==> config.mk <==
export PLATFORM = asap7
export DESIGN_NAME = dtt_crossbar_egress_flat
export DESIGN_NICKNAME = d
export VERILOG_FILES = /design/src/rtl/dtt_crossbar_egress_if.sv /design/src/rtl/dtt_crossbar_egress.sv /design/src/flat_wrapper.sv
export SDC_FILE = /design/constraint.sdc
export NUM_CORES = 1
export LEC_CHECK = 0
export ABC_CLOCK_PERIOD_IN_PS = 250
export BUFFER_PORTS_ARGS = -buffer_cell BUFx3_ASAP7_75t_R
export CORE_MARGIN = 1.5
export CORE_UTILIZATION = 59
export CORNER = BC
export CTS_CLUSTER_SIZE = 16
export DETAILED_ROUTE_END_ITERATION = 16
export GPL_ROUTABILITY_DRIVEN = 0
export GPL_TIMING_DRIVEN = 0
export PLACE_DENSITY = 0.92
export SYNTH_ARGS = -nofsm -noshare
export SYNTH_HDL_FRONTEND = slang
export SYNTH_SLANG_ARGS = --single-unit
==> constraint.sdc <==
# times in ps, capacitances in fF
create_clock -name clk -period 250 [get_ports clk]
set_input_delay 37.5 -clock clk [delete_from_list [all_inputs] [get_ports clk]]
set_output_delay 37.5 -clock clk [all_outputs]
set_load 5 [all_outputs]
==> src/rtl/dtt_crossbar_egress_if.sv <==
// Egress FIFO bus: crossbar-side push (no backpressure) and consumer-side valid/ready pop.
// The master modport is the surrounding logic; the slave modport is the FIFO itself.
interface dtt_crossbar_egress_if #(
    parameter int DATA_WIDTH = 32
);
    logic [DATA_WIDTH-1:0] xb_data;
    logic                  xb_valid;
    logic [DATA_WIDTH-1:0] m_data;
    logic                  m_valid;
    logic                  m_ready;

    modport master (
        output xb_data, xb_valid, m_ready,
        input  m_data, m_valid
    );

    modport slave (
        input  xb_data, xb_valid, m_ready,
        output m_data, m_valid
    );
endinterface

==> src/rtl/dtt_crossbar_egress.sv <==
// First-word-fall-through egress FIFO behind one crossbar output; words arriving when full are dropped.
// Define DTT_EGRESS_STATS_EN to add stat_clr, drop_count (saturating) and the sticky overflow flag.
module dtt_crossbar_egress #(
    parameter int DATA_WIDTH = 32,
    parameter int DEPTH      = 4,
    parameter int CNT_WIDTH  = 16
) (
    input  logic                    clk,
    input  logic                    rst_n,
    dtt_crossbar_egress_if.slave    bus,
    output logic [$clog2(DEPTH):0]  level
`ifdef DTT_EGRESS_STATS_EN
    ,
    input  logic                    stat_clr,
    output logic [CNT_WIDTH-1:0]    drop_count,
    output logic                    overflow
`endif
);

    localparam int AW = $clog2(DEPTH);
    localparam int PW = AW + 1;

    if (DEPTH < 2 || (DEPTH & (DEPTH - 1)) != 0) begin : g_bad_depth
        $error("dtt_crossbar_egress: DEPTH must be a power of two, at least 2");
    end
    if (CNT_WIDTH < 1) begin : g_bad_cnt
        $error("dtt_crossbar_egress: CNT_WIDTH must be at least 1");
    end

    logic [DATA_WIDTH-1:0] mem [DEPTH];
    logic [PW-1:0]         wr_ptr;
    logic [PW-1:0]         rd_ptr;
    logic                  full;
    logic                  empty;
    logic                  push;
    logic                  pop;

    // Extra pointer MSB tells full from empty when the index bits match.
    always_comb begin
        empty = (wr_ptr == rd_ptr);
        full  = (wr_ptr[AW] != rd_ptr[AW]) && (wr_ptr[AW-1:0] == rd_ptr[AW-1:0]);
        pop   = !empty && bus.m_ready;
        push  = bus.xb_valid && (!full || pop);
    end

    // Outputs come straight from state, so they never see m_ready or xb_valid.
    assign bus.m_valid = !empty;
    assign bus.m_data  = mem[rd_ptr[AW-1:0]];
    assign level       = wr_ptr - rd_ptr;

    // NOTE: sequential state uses non-blocking assignments so every register samples pre-edge values.
    always_ff @(posedge clk or negedge rst_n) begin
        if (!rst_n) begin
            wr_ptr <= '0;
            rd_ptr <= '0;
        end else begin
            if (push) wr_ptr <= wr_ptr + PW'(1);
            if (pop)  rd_ptr <= rd_ptr + PW'(1);
        end
    end

    // NOTE: storage is deliberately not reset; pointers alone define which entries are live.
    always_ff @(posedge clk) begin
        if (push) mem[wr_ptr[AW-1:0]] <= bus.xb_data;
    end

`ifdef DTT_EGRESS_STATS_EN
    logic drop;

    assign drop = bus.xb_valid && full && !pop;

    // A clear coincident with a discard leaves that discard counted.
    always_ff @(posedge clk or negedge rst_n) begin
        if (!rst_n) begin
            drop_count <= '0;
            overflow   <= 1'b0;
        end else if (stat_clr) begin
            drop_count <= CNT_WIDTH'(drop);
            overflow   <= drop;
        end else if (drop) begin
            if (drop_count != '1) drop_count <= drop_count + CNT_WIDTH'(1);
            overflow <= 1'b1;
        end
    end
`endif

endmodule
==> src/flat_wrapper.sv <==
// flat-port wrapper written by rule: the top's interface ports become plain ports
module dtt_crossbar_egress_flat 
#(
    parameter int DATA_WIDTH = 32,
    parameter int DEPTH      = 4,
    parameter int CNT_WIDTH  = 16
)
  (clk, rst_n, level, bus_xb_data, bus_xb_valid, bus_m_ready, bus_m_data, bus_m_valid);
  dtt_crossbar_egress_if #(.DATA_WIDTH(DATA_WIDTH)) bus_i ();
  input  logic clk;
  input  logic rst_n;
  output logic [$clog2(DEPTH):0] level;
  input wire logic [$bits(bus_i.xb_data)-1:0] bus_xb_data;
  input wire logic [$bits(bus_i.xb_valid)-1:0] bus_xb_valid;
  input wire logic [$bits(bus_i.m_ready)-1:0] bus_m_ready;
  output wire logic [$bits(bus_i.m_data)-1:0] bus_m_data;
  output wire logic [$bits(bus_i.m_valid)-1:0] bus_m_valid;
  assign bus_i.xb_data = bus_xb_data;
  assign bus_i.xb_valid = bus_xb_valid;
  assign bus_i.m_ready = bus_m_ready;
  assign bus_m_data = bus_i.m_data;
  assign bus_m_valid = bus_i.m_valid;
  dtt_crossbar_egress #(.DATA_WIDTH(DATA_WIDTH), .DEPTH(DEPTH), .CNT_WIDTH(CNT_WIDTH)) u_core (.clk(clk), .rst_n(rst_n), .bus(bus_i), .level(level));
endmodule
==> results.yml, run 1 <==
outcome:
  status: "finished, violations left"
  violations: "negative setup slack"
cells_and_area:
  finalNetCount: 923
  finish.cell_count_without_fillers: 991
  final_std_cell_area_no_fill_um2: 113
  final_common_cell: "AO21x1_ASAP7_75t_R"
  synthToLayoutAreaGrowth_pct: 20.7
  drive_above_1_share_pct: 35.7
  layout_common_cells: "AO21x1_ASAP7_75t_R (130), DFFHQNx1_ASAP7_75t_R (128), INVx1_ASAP7_75t_R (101), BUFx3_ASAP7_75t_R (88), AND3x1_ASAP7_75t_R (68)"
  insertedDiodeCount: 0
sta:
  timing.hold.ws_ps: 3.27
  setup-tns-final_ps: -435
  finClkSkew_ps: 5.70
  timing.slew.headroom_pct: 84.1
  finalCritPeriodShare_pct: 106
  max_clock_freq_mhz: 3770
  worstMarginPinSlew_ps: 50.7
  finalCriticalPeriod_ps: 265
  drv_slew: 0
  rsz0062_at_grt: "true"
  finalHoldViolations: 0
  final_report_setup_violation_count: 34
  final.setup.worst_slack_ps: -15.3
global_routing:
  first_pass_grt_wire_length_um: 3300
  gr-total-overflow: 0
  vias_in_the_first_global_route: 6659
  globalRouteTotalUtil_pct: 10.5
  grt_start_max_net_pins: 17
drt:
  num_vias: 7215
  drtPass1Iterations: 4
  viasPerCell: 7.28
  drt_iter0_drc: 115
  detail_route.wl_per_cell_um: 2.14
  drc: 0
  route.final.wire_length_um: 2120
  antenna_violating_nets_post_route: 0
power:
  cellPowerDensity_nw_per_um2: 53300
  peakVddDrop_v: 0.0132
  leakagePower_nw: 70.9
worst_hold_path:
  min-delay-start: "bus_xb_data[29]"
  whs_endpoint: "u_core.mem[1][29]"
  min_delay_path_depth: 3
  holdCritPathClass: "in2reg"
worst_setup_path:
  cp_max_fo: 10
  crit-reg2reg-capture: "u_core.mem[3][25]"
  worstReg2RegStart: "u_core.rd_ptr[1]"
  crit_required_ps: 213
  cp_slowest_cell: "DFFASRHQNx1_ASAP7_75t_R"
  depth_of_the_worst_register_to_register_path: 7
  r2r_setup_slack_ps: 26
  buffers_plus_inverters_on_the_worst_setup_path: 3
  start_kind: "flip-flop"
  critPathMaxStageDelay_ps: 49
  timing.critical_path.max_delay_family: "buffers and inverters"
  worstPathCellList: "BUFx6f -> BUFx6f -> NAND2x1 -> OA211x2 -> AO21x1 -> BUFx3"
  crit_path_end_kind: "primary output"
  critical-path-top-cell-by-count: "BUFx6f_ASAP7_75t_R"
  crit_type: "reg2out"
  arrival_ps: 228
cts:
  cts_made_buffers: 17
  cts_max_path_buffers: 2
  tritoncts_clock_tree: "done"
  clk_root_buffer_cell: "BUFx4_ASAP7_75t_R"
  source_to_sink_clock_delay_at_the_later_pin_of_the_worst_skew_pair_ps: 64
  numClockSinks: 134
  worst_setup_hold_path_clk_slew_ps: 12
  clock_tree.htree_level_count: 4
die:
  io_pins: 72
  die-area_um2: 243
  core_rows: 46
  initial_utilization_pct: 60.1
  die_y_um: 15.6
  core_um2: 156
  die_span_in_x_um: 15.6
yosys:
  synth_area_leader_cell: "DFFHQNx1_ASAP7_75t_R"
  yosys.cell_types.count: 27
  synthesis_warning_total: 1
  yosys-top-cells-area: "DFFHQNx1_ASAP7_75t_R (40%), AO21x1_ASAP7_75t_R (12%), AND3x1_ASAP7_75t_R (6.4%), INVx1_ASAP7_75t_R (4.8%), AOI21x1_ASAP7_75t_R (4.1%)"
  syn_avg_cell_area_um2: 0.125
  synthCells: 748
  synth_area_um2: 93.5
  synth.yosys.seq_area_share_pct: 42.4
  synth_top_area_share_pct: 39.9
  seq_cells_post_synth: 134
flow_run:
  maxcap_viol_count: 0
placement:
  placed_cell_area_um2: 103
  placed_cell_count: 916
  hpwl_um: 1380
  port_buffers: 71
final cells by class:
cell class,instances,area [um2]
fill,682,42.8
clock inverter,7,0.569
buffer,62,6.94
clock buffer,25,5.45
inverter,104,4.62
tap,92,2.68
sequential,134,39.6
tie,6,0.262
timing repair buffer,115,9.71
multi-input combinational,446,43.0
worst max-delay path by stage:
stage,start,endpoint,slack (ps),depth (start not counted)
3_5_place_dp,u_core.rd_ptr[1],bus_m_data[10],21,6
4_1_cts,u_core.rd_ptr[0],bus_m_data[11],-11,6
6_report,u_core.rd_ptr[0],bus_m_data[24],-15,6
2_1_floorplan,u_core.rd_ptr[1],u_core.mem[1][10],40,8
5_1_grt,u_core.rd_ptr[0],bus_m_data[11],-21,6
3_3_place_gp,u_core.rd_ptr[1],bus_m_data[10],22,6
state kept, by name (all words and copies together), names as in the netlist:
| name | flops |
|---|---|
| u_core.mem | 128 |
| u_core.rd_ptr | 3 |
| u_core.wr_ptr | 3 |
cell families after synthesis:
| logic type | after synthesis | synth area share [%] |
|---|---|---|
| AO/OA/AOI/OAI | 259 | 27.3 |
| XOR/XNOR | 10 | 1.75 |
| adder cells (fa/ha/maj) | 1 | 0.218 |
| buffers and inverters | 167 | 11.6 |
| flip-flops | 134 | 42.4 |
| other | 1 | 0.0468 |
| AND/OR/NAND/NOR | 176 | 16.7 |
where the power goes:
group	internal (mW)	leakage [nW]	switching, mW
combinational	1.61	44.8	1.64
sequential	1.56	20.4	0.227
clock	0.631	5.66	0.347
total	3.80	70.9	2.21
layer usage:
layer  wire length, um  vias up  global-route usage (%)  share of wire, %
M7                   0        -                       0                 0
M3                1060      571                    22.0                50
M4                 280       76                    3.24                13
M1                   -     2750                       -                 -
M2                 719     3818                    22.9                34
M6                   0        0                       0                 0
M5                  66        0                    3.02               3.1
through the flow:
stage          utilization (%)  total power [mW]  setup WS, ps
2_1_floorplan                -              4.30          40.4
3_3_place_gp              65.9              4.89          22.0
3_5_place_dp              65.9              4.92          20.8
4_1_cts                   72.1              5.96         -10.6
5_1_grt                   72.5              6.17         -21.3
6_report                  72.5              6.01         -15.3
synthesized netlist by cell type:
| master | count |
|---|---|
| XNOR2x2_ASAP7_75t_R | 6 |
| AND2x4_ASAP7_75t_R | 1 |
| FAx1_ASAP7_75t_R | 1 |
| INVx3_ASAP7_75t_R | 1 |
| INVx1_ASAP7_75t_R | 103 |
| NOR2x1_ASAP7_75t_R | 35 |
| BUFx3_ASAP7_75t_R | 9 |
| XNOR2x1_ASAP7_75t_R | 2 |
| NAND2x2_ASAP7_75t_R | 2 |
| OR3x1_ASAP7_75t_R | 34 |
| DFFASRHQNx1_ASAP7_75t_R | 6 |
| AND4x2_ASAP7_75t_R | 1 |
| OA21x2_ASAP7_75t_R | 34 |
| OA211x2_ASAP7_75t_R | 32 |
| AND4x1_ASAP7_75t_R | 1 |
| BUFx2_ASAP7_75t_R | 39 |
| AOI21x1_ASAP7_75t_R | 33 |
| BUFx12f_ASAP7_75t_R | 4 |
| AO21x1_ASAP7_75t_R | 130 |
| XOR2x2_ASAP7_75t_R | 2 |
| AND3x1_ASAP7_75t_R | 68 |
| OR4x1_ASAP7_75t_R | 1 |
| DFFHQNx1_ASAP7_75t_R | 128 |
| NAND2x1_ASAP7_75t_R | 33 |
| TIEHIx1_ASAP7_75t_R | 1 |
| BUFx6f_ASAP7_75t_R | 11 |
| AO21x2_ASAP7_75t_R | 30 |
tightest hold or removal path, cell delays in order:
cell,delay [ps]
BUFx2_ASAP7_75t_R,11
BUFx3_ASAP7_75t_R,13
AO21x2_ASAP7_75t_R,17
timing repair:
action,CTS,global route
hold endpoints to repair,100,3
setup buffers,3,1
pin swaps,0,1
hold buffers,37,3
endpoints found under the setup margin,35,35
resized for setup,30,10
Note: power is estimated with default switching activity, not from simulation.
==> run 2, diff against run 1 <==
--- a/config.mk
+++ b/config.mk
@@ -5,16 +5,18 @@
 export SDC_FILE = /design/constraint.sdc
 export NUM_CORES = 1
 export LEC_CHECK = 0
+export ABC_AREA = 1
 export ABC_CLOCK_PERIOD_IN_PS = 250
 export BUFFER_PORTS_ARGS = -buffer_cell BUFx3_ASAP7_75t_R
 export CORE_MARGIN = 1.5
-export CORE_UTILIZATION = 59
+export CORE_UTILIZATION = 61
 export CORNER = BC
+export CTS_CLUSTER_DIAMETER = 10
 export CTS_CLUSTER_SIZE = 16
 export DETAILED_ROUTE_END_ITERATION = 16
 export GPL_ROUTABILITY_DRIVEN = 0
 export GPL_TIMING_DRIVEN = 0
-export PLACE_DENSITY = 0.92
+export PLACE_DENSITY = 0.94
 export SYNTH_ARGS = -nofsm -noshare
 export SYNTH_HDL_FRONTEND = slang
 export SYNTH_SLANG_ARGS = --single-unit
==> run 2 against run 1 <==
Net effect:
- the run still ends with negative setup slack unresolved
- sequential power is 6% lower
- critical path type unchanged
- highest routed layer unchanged
- largest power group unchanged
- largest cell class unchanged
- total power increased by 9.7%
- clock-buffer cell count rose by 2
- global-route usage increased by 0.33 points
- flip-flop and latch count stayed put
- first-iteration DRC count rose by 25%
==> results.yml, run 2 <==
sta:
  rsz0062_at_grt: "true"
  finalHoldViolations: 0
  finalCriticalPeriod_ps: 265
  finalCritPeriodShare_pct: 106
  timing.slew.headroom_pct: 79.2
  worstMarginPinSlew_ps: 66.5
  finClkSkew_ps: 3.48
  timing.hold.ws_ps: 2.40
  final.setup.worst_slack_ps: -15.4
  max_clock_freq_mhz: 3770
  final_report_setup_violation_count: 35
  drv_slew: 0
  setup-tns-final_ps: -448
cells_and_area:
  largest_register_ffs: 128
  drive_above_1_share_pct: 27.5
  fin_util_pct: 71.2
  layout_common_cells: "NAND2x1_ASAP7_75t_R (140), INVx1_ASAP7_75t_R (138), OAI21x1_ASAP7_75t_R (131), DFFHQNx1_ASAP7_75t_R (128), NAND3x1_ASAP7_75t_R (98)"
  finish.cell_count_without_fillers: 1158
  insertedDiodeCount: 0
  synthToLayoutAreaGrowth_pct: 14.9
  final_common_cell: "NAND2x1_ASAP7_75t_R"
  final_std_cell_area_no_fill_um2: 141
  n_fill_cell: 796
  finalNetCount: 1078
cts:
  clk_root_buffer_cell: "BUFx4_ASAP7_75t_R"
  clock_tree.htree_level_count: 4
  cts_made_buffers: 17
  numClockSinks: 134
  tritoncts_clock_tree: "done"
  source_to_sink_clock_delay_at_the_later_pin_of_the_worst_skew_pair_ps: 62
  cts_max_path_buffers: 2
  worst_setup_hold_path_clk_slew_ps: 12
placement:
  placed_cell_area_um2: 130
  hpwl_um: 1730
  placed_cell_count: 1082
  port_buffers: 39
  dpl_worst_slack_ps: 22.5
drt:
  wl_m4_um: 297
  antenna_violating_nets_post_route: 0
  drt_iter0_drc: 144
  drtPass1Iterations: 4
  detailroute.wirelength.m3_um: 1340
  viasPerCell: 7.24
  routedLengthm2_um: 909
  detail_route.wl_per_cell_um: 2.27
  route.final.wire_length_um: 2630
  drc: 0
  maxUsedRoutingLayer: "M5"
  num_vias: 8385
die:
  io_pins: 72
  die_span_in_x_um: 17.2
  die-area_um2: 296
  core_rows: 52
  initial_utilization_pct: 62.0
  core_um2: 199
  die_y_um: 17.2
yosys:
  yosys.cell_types.count: 25
  seq_cells_post_synth: 134
  synth_top_area_share_pct: 30.3
  post-synth-top-count-cell: "NAND2x1_ASAP7_75t_R"
  yosys-top-cells-area: "DFFHQNx1_ASAP7_75t_R (30%), NAND3x1_ASAP7_75t_R (13%), OAI21x1_ASAP7_75t_R (12%), NAND2x1_ASAP7_75t_R (10%), NAND3x2_ASAP7_75t_R (7.1%)"
  async_s_r_ff_share_synth_pct: 4.48
  synth-main-ff-cell: "DFFHQNx1_ASAP7_75t_R"
  synthesis_warning_total: 1
  synth_area_um2: 123
  synth.yosys.seq_area_share_pct: 32.2
  synthCells: 934
  ys_top_cells_by_count: "NAND2x1_ASAP7_75t_R (142), INVx1_ASAP7_75t_R (139), OAI21x1_ASAP7_75t_R (131)"
  syn_avg_cell_area_um2: 0.132
  synth_area_leader_cell: "DFFHQNx1_ASAP7_75t_R"
worst_setup_path:
  start_kind: "flip-flop"
  critical-path-top-cell-by-count: "BUFx6f_ASAP7_75t_R"
  crit_type: "reg2out"
  arrival_ps: 228
  cp_max_fo: 10
  depth_of_the_worst_register_to_register_path: 10
  worstPathCellList: "BUFx6f -> BUFx6f -> NOR2x2 -> BUFx6f -> AO22x2 -> AO21x1 -> BUFx3"
  worstReg2RegStart: "u_core.rd_ptr[1]"
  critPathMaxStageDelay_ps: 42
  crit_path_end_kind: "primary output"
  crit_required_ps: 213
  cp_slowest_cell: "DFFASRHQNx1_ASAP7_75t_R"
  crit-reg2reg-capture: "u_core.mem[3][4]"
  r2r_setup_slack_ps: 17
power:
  cellPowerDensity_nw_per_um2: 46600
  leakagePower_nw: 85.3
  power_mw: 6.60
  peakVddDrop_v: 0.0137
worst_hold_path:
  whs_endpoint: "u_core.mem[0][22]"
  min-delay-start: "bus_xb_data[22]"
  holdCritPathClass: "in2reg"
  min_delay_path_depth: 3
global_routing:
  vias_in_the_first_global_route: 7960
  first_pass_grt_wire_length_um: 4130
  grt_start_max_net_pins: 17
  gr-total-overflow: 0
  globalRouteTotalUtil_pct: 10.9
outcome:
  status: "finished, violations left"
  violations: "negative setup slack"
flow_run:
  maxcap_viol_count: 0
==> run 2: changes by cell type in the layout (fill, tap and decap cells not counted), moves of 34 or more <==
cell / previous run / this run
AND3x1_ASAP7_75t_R: 68 / 0
OAI21x1_ASAP7_75t_R: 0 / 131
BUFx2_ASAP7_75t_R: 63 / 97
AO21x1_ASAP7_75t_R: 130 / 65
INVx1_ASAP7_75t_R: 101 / 138
NAND3x1_ASAP7_75t_R: 0 / 98
NAND2x1_ASAP7_75t_R: 33 / 140
==> run 2: how the worst max path moves through the flow <==
| stage | from | depth (start not counted) | endpoint |
|---|---|---|---|
| after floorplan | u_core.rd_ptr[1] | 8 | u_core.mem[1][10] |
| after global placement | u_core.rd_ptr[1] | 6 | bus_m_data[1] |
| after detailed placement | u_core.rd_ptr[1] | 6 | bus_m_data[14] |
| after CTS | u_core.rd_ptr[0] | 7 | bus_m_data[1] |
| after global routing | u_core.rd_ptr[0] | 7 | bus_m_data[1] |
| final | u_core.rd_ptr[0] | 7 | bus_m_data[14] |
==> run 2: area by class of cell <==
cell class | instances | area [um2] | share of cell area, %
Multi-Input combinational cell | 553 | 68.5 | 48.4
Sequential cell | 134 | 39.6 | 28.0
Buffer | 105 | 10.2 | 7.23
Timing Repair Buffer | 83 | 7.12 | 5.03
Inverter | 141 | 6.24 | 4.41
Clock buffer | 27 | 6.12 | 4.33
Tap cell | 104 | 3.03 | 2.14
Clock inverter | 5 | 0.423 | 0.299
Tie cell | 6 | 0.262 | 0.185
==> run 2: what timing repair did <==
action	in CTS	in global routing
pin swaps	17	6
setup buffers	7	2
endpoints found under the hold margin	61	8
gates cloned	3	0
endpoints found under the setup margin	35	35
hold buffers	28	4
resized for setup	61	5
==> run 2: per-layer routing <==
metal / global-route usage, % / up-vias
M7: 0 / -
M6: 0 / 0
M5: 2.66 / 0
M4: 3.16 / 95
M3: 22.6 / 589
M2: 24.3 / 4564
M1: - / 3137
==> run 2: logic make-up (layout without fill, tap and decap cells) <==
group	Yosys count	in the layout	share of synthesized area (%)
and+or+nand+nor	310	310	32.9
buffers and inverters	246	361	12.6
AOI/OAI and AO/OA	231	231	20.7
DFF	134	134	32.2
xor gates and xnor gates	11	11	1.43
adders and majority gates	1	1	0.166
other	1	6	0.0355
==> run 2: worst max-delay path, delay by kind of cell (launching register included) <==
| kind | cells | cell delay [ps] |
|---|---|---|
| buffers and inverters | 4 | 68 |
| and+or+nand+nor | 1 | 14 |
| DFF | 1 | 42 |
| AOI/OAI and AO/OA | 2 | 36 |
==> run 2: report_power, final <==
| part | internal (mW) | switching, mW | total [mW] |
|---|---|---|---|
| Sequential | 1.53 | 0.162 | 1.69 |
| Clock | 0.706 | 0.360 | 1.07 |
| Combinational | 1.48 | 2.35 | 3.84 |
| Total | 3.72 | 2.87 | 6.60 |
==> run 3, diff against run 2 <==
--- a/config.mk
+++ b/config.mk
@@ -8,8 +8,10 @@
 export ABC_AREA = 1
 export ABC_CLOCK_PERIOD_IN_PS = 250
 export BUFFER_PORTS_ARGS = -buffer_cell BUFx3_ASAP7_75t_R
+export CELL_PAD_IN_SITES_DETAIL_PLACEMENT = 1
+export CELL_PAD_IN_SITES_GLOBAL_PLACEMENT = 1
 export CORE_MARGIN = 1.5
-export CORE_UTILIZATION = 61
+export CORE_UTILIZATION = 49
 export CORNER = BC
 export CTS_CLUSTER_DIAMETER = 10
 export CTS_CLUSTER_SIZE = 16
==> run 3 against run 2 <==
Net effect:
- the flow still finishes with violations (negative setup slack)
- global-route usage shrank 0.77 points
- final area fell by 0.81%
- worst setup slack got worse by 4.9 ps
- sequential share of layout area grew 0.23 points
- clock-buffer cell count is 5 lower
- fmax shrank 1.8%
- die area grew 20%
- sequential power about the same
- total power decreased by 1.5%
- cell count grew 0.78%
==> results.yml, run 3 (synthesized netlist as in run 2, its figures left out) <==
outcome:
  status: "finished, violations left"
  violations: "negative setup slack"
sta:
  drv_slew: 0
  final.setup.worst_slack_ps: -20.4
  setup-tns-final_ps: -580
  worstMarginPinSlew_ps: 66.4
  final_report_setup_violation_count: 35
  finalHoldViolations: 0
  timing.slew.headroom_pct: 79.3
  rsz0062_at_grt: "true"
  finClkSkew_ps: 4.42
  finalCriticalPeriod_ps: 270
  finalCritPeriodShare_pct: 108
  max_clock_freq_mhz: 3700
drt:
  viasPerCell: 7.28
  drtPass1Iterations: 6
  num_vias: 8499
  drc: 0
  route.final.wire_length_um: 3000
  antenna_violating_nets_post_route: 0
  drt_iter0_drc: 155
  detail_route.wl_per_cell_um: 2.57
cells_and_area:
  drive_above_1_share_pct: 26.7
  final_std_cell_area_no_fill_um2: 140
  largest_register_ffs: 128
  layout_common_cells: "NAND2x1_ASAP7_75t_R (140), INVx1_ASAP7_75t_R (138), OAI21x1_ASAP7_75t_R (131), DFFHQNx1_ASAP7_75t_R (128), NAND3x1_ASAP7_75t_R (98)"
  regArea_um2: 39.6
  fin_util_pct: 56.6
  synthToLayoutAreaGrowth_pct: 14.0
  insertedDiodeCount: 0
  finalNetCount: 1075
  final_common_cell: "NAND2x1_ASAP7_75t_R"
  n_fill_cell: 1663
  multi_input_comb_area_um2: 68.4
die:
  initial_utilization_pct: 49.7
  die_span_in_x_um: 18.9
  die-area_um2: 355
  core_um2: 248
  io_pins: 72
  die_y_um: 18.9
  core_rows: 58
power:
  peakVddDrop_v: 0.0119
  cellPowerDensity_nw_per_um2: 46300
  leakagePower_nw: 83.5
cts:
  worst_setup_hold_path_clk_slew_ps: 14
  clock_tree.htree_level_count: 4
  cts_made_buffers: 17
  clk_root_buffer_cell: "BUFx4_ASAP7_75t_R"
  numClockSinks: 134
  source_to_sink_clock_delay_at_the_later_pin_of_the_worst_skew_pair_ps: 64
  tritoncts_clock_tree: "done"
  cts_max_path_buffers: 2
worst_setup_path:
  worstReg2RegStart: "u_core.rd_ptr[0]"
  cp_max_fo: 10
  crit_path_end_kind: "primary output"
  buffers_plus_inverters_on_the_worst_setup_path: 3
  cp_slowest_cell: "DFFASRHQNx1_ASAP7_75t_R"
  critPathMaxStageDelay_ps: 46
  critical-path-top-cell-by-count: "BUFx3_ASAP7_75t_R"
  arrival_ps: 233
  timing.critical_path.max_delay_family: "buffers and inverters"
  critPathLaunch: "u_core.rd_ptr[1]"
  worstPathCellList: "BUFx6f -> NOR2x2 -> BUFx3 -> AO22x2 -> AO21x1 -> BUFx3"
  start_kind: "flip-flop"
  crit_type: "reg2out"
  crit_required_ps: 213
global_routing:
  vias_in_the_first_global_route: 8246
  first_pass_grt_wire_length_um: 4570
  grt_start_max_net_pins: 17
  globalRouteTotalUtil_pct: 10.1
  gr-total-overflow: 0
placement:
  port_buffers: 39
  placed_cell_area_um2: 130
  hpwl_um: 1950
flow_run:
  maxcap_viol_count: 0
worst_hold_path:
  min-delay-start: "bus_xb_data[18]"
  holdCritPathClass: "in2reg"
## run 3: cell type report
cell class / count / share of cell area [%]
Buffer: 105 / 7.11
Clock buffer: 22 / 3.41
Clock inverter: 10 / 0.696
Inverter: 141 / 4.45
Multi-Input combinational cell: 553 / 48.7
Sequential cell: 134 / 28.2
Tap cell: 116 / 2.41
Tie cell: 6 / 0.187
Timing Repair Buffer: 80 / 4.81
## run 3: final timing paths
kind                                           to  slack (ps)  depth (start not counted)
worst max-delay path               bus_m_data[23]         -20                          6
worst min-delay path            u_core.mem[2][18]           2                          3
worst max register to register   u_core.mem[0][0]           3                         11
worst min register to register  u_core.mem[2][20]          42                          3
max in group asynchronous        u_core.wr_ptr[1]         218                          5
min in group asynchronous        u_core.rd_ptr[0]          14                          5
## run 3: worst min-delay path, delay by kind of cell
kind                   cells  cell delay [ps]
buffers and inverters      1               18
AND/OR/NAND/NOR            2               21
## run 3: through the flow
step           total power, mW  hold slack, ps  cells  setup WS, ps
2_1_floorplan             4.68            20.6    939          45.3
3_3_place_gp              5.27            36.9   1094          22.0
3_5_place_dp              5.33            37.1   1094          19.7
4_1_cts                   6.43           0.185   1158         -19.2
5_1_grt                   6.68          0.0856   1167         -28.2
6_report                  6.50            1.55   1167         -20.4
## run 3: timing repair
item | CTS | global route
endpoints found under the setup margin | 35 | 35
cloned | 3 | 0
gates resized for setup | 42 | 13
hold buffers | 25 | 6
pin swaps | 8 | 9
hold endpoints to repair | 63 | 9
setup buffers | 4 | 3
## run 3: power breakdown
group / internal (mW) / switching, mW / leakage (nW)
registers: 1.53 / 0.164 / 20.8
logic: 1.46 / 2.39 / 57.3
clock network: 0.571 / 0.385 / 5.39
total: 3.56 / 2.94 / 83.5
## run 3: layer usage
layer | global-route usage [%] | up-vias | wire length (um) | share of wire [%]
M5 | 2.08 | 0 | 63 | 2.1
M7 | 0 | - | 0 | 0
M3 | 21.8 | 427 | 1580 | 53
M4 | 2.92 | 65 | 264 | 8.8
M1 | - | 3130 | - | -
M6 | 0 | 0 | 0 | 0
M2 | 22.0 | 4877 | 1090 | 36
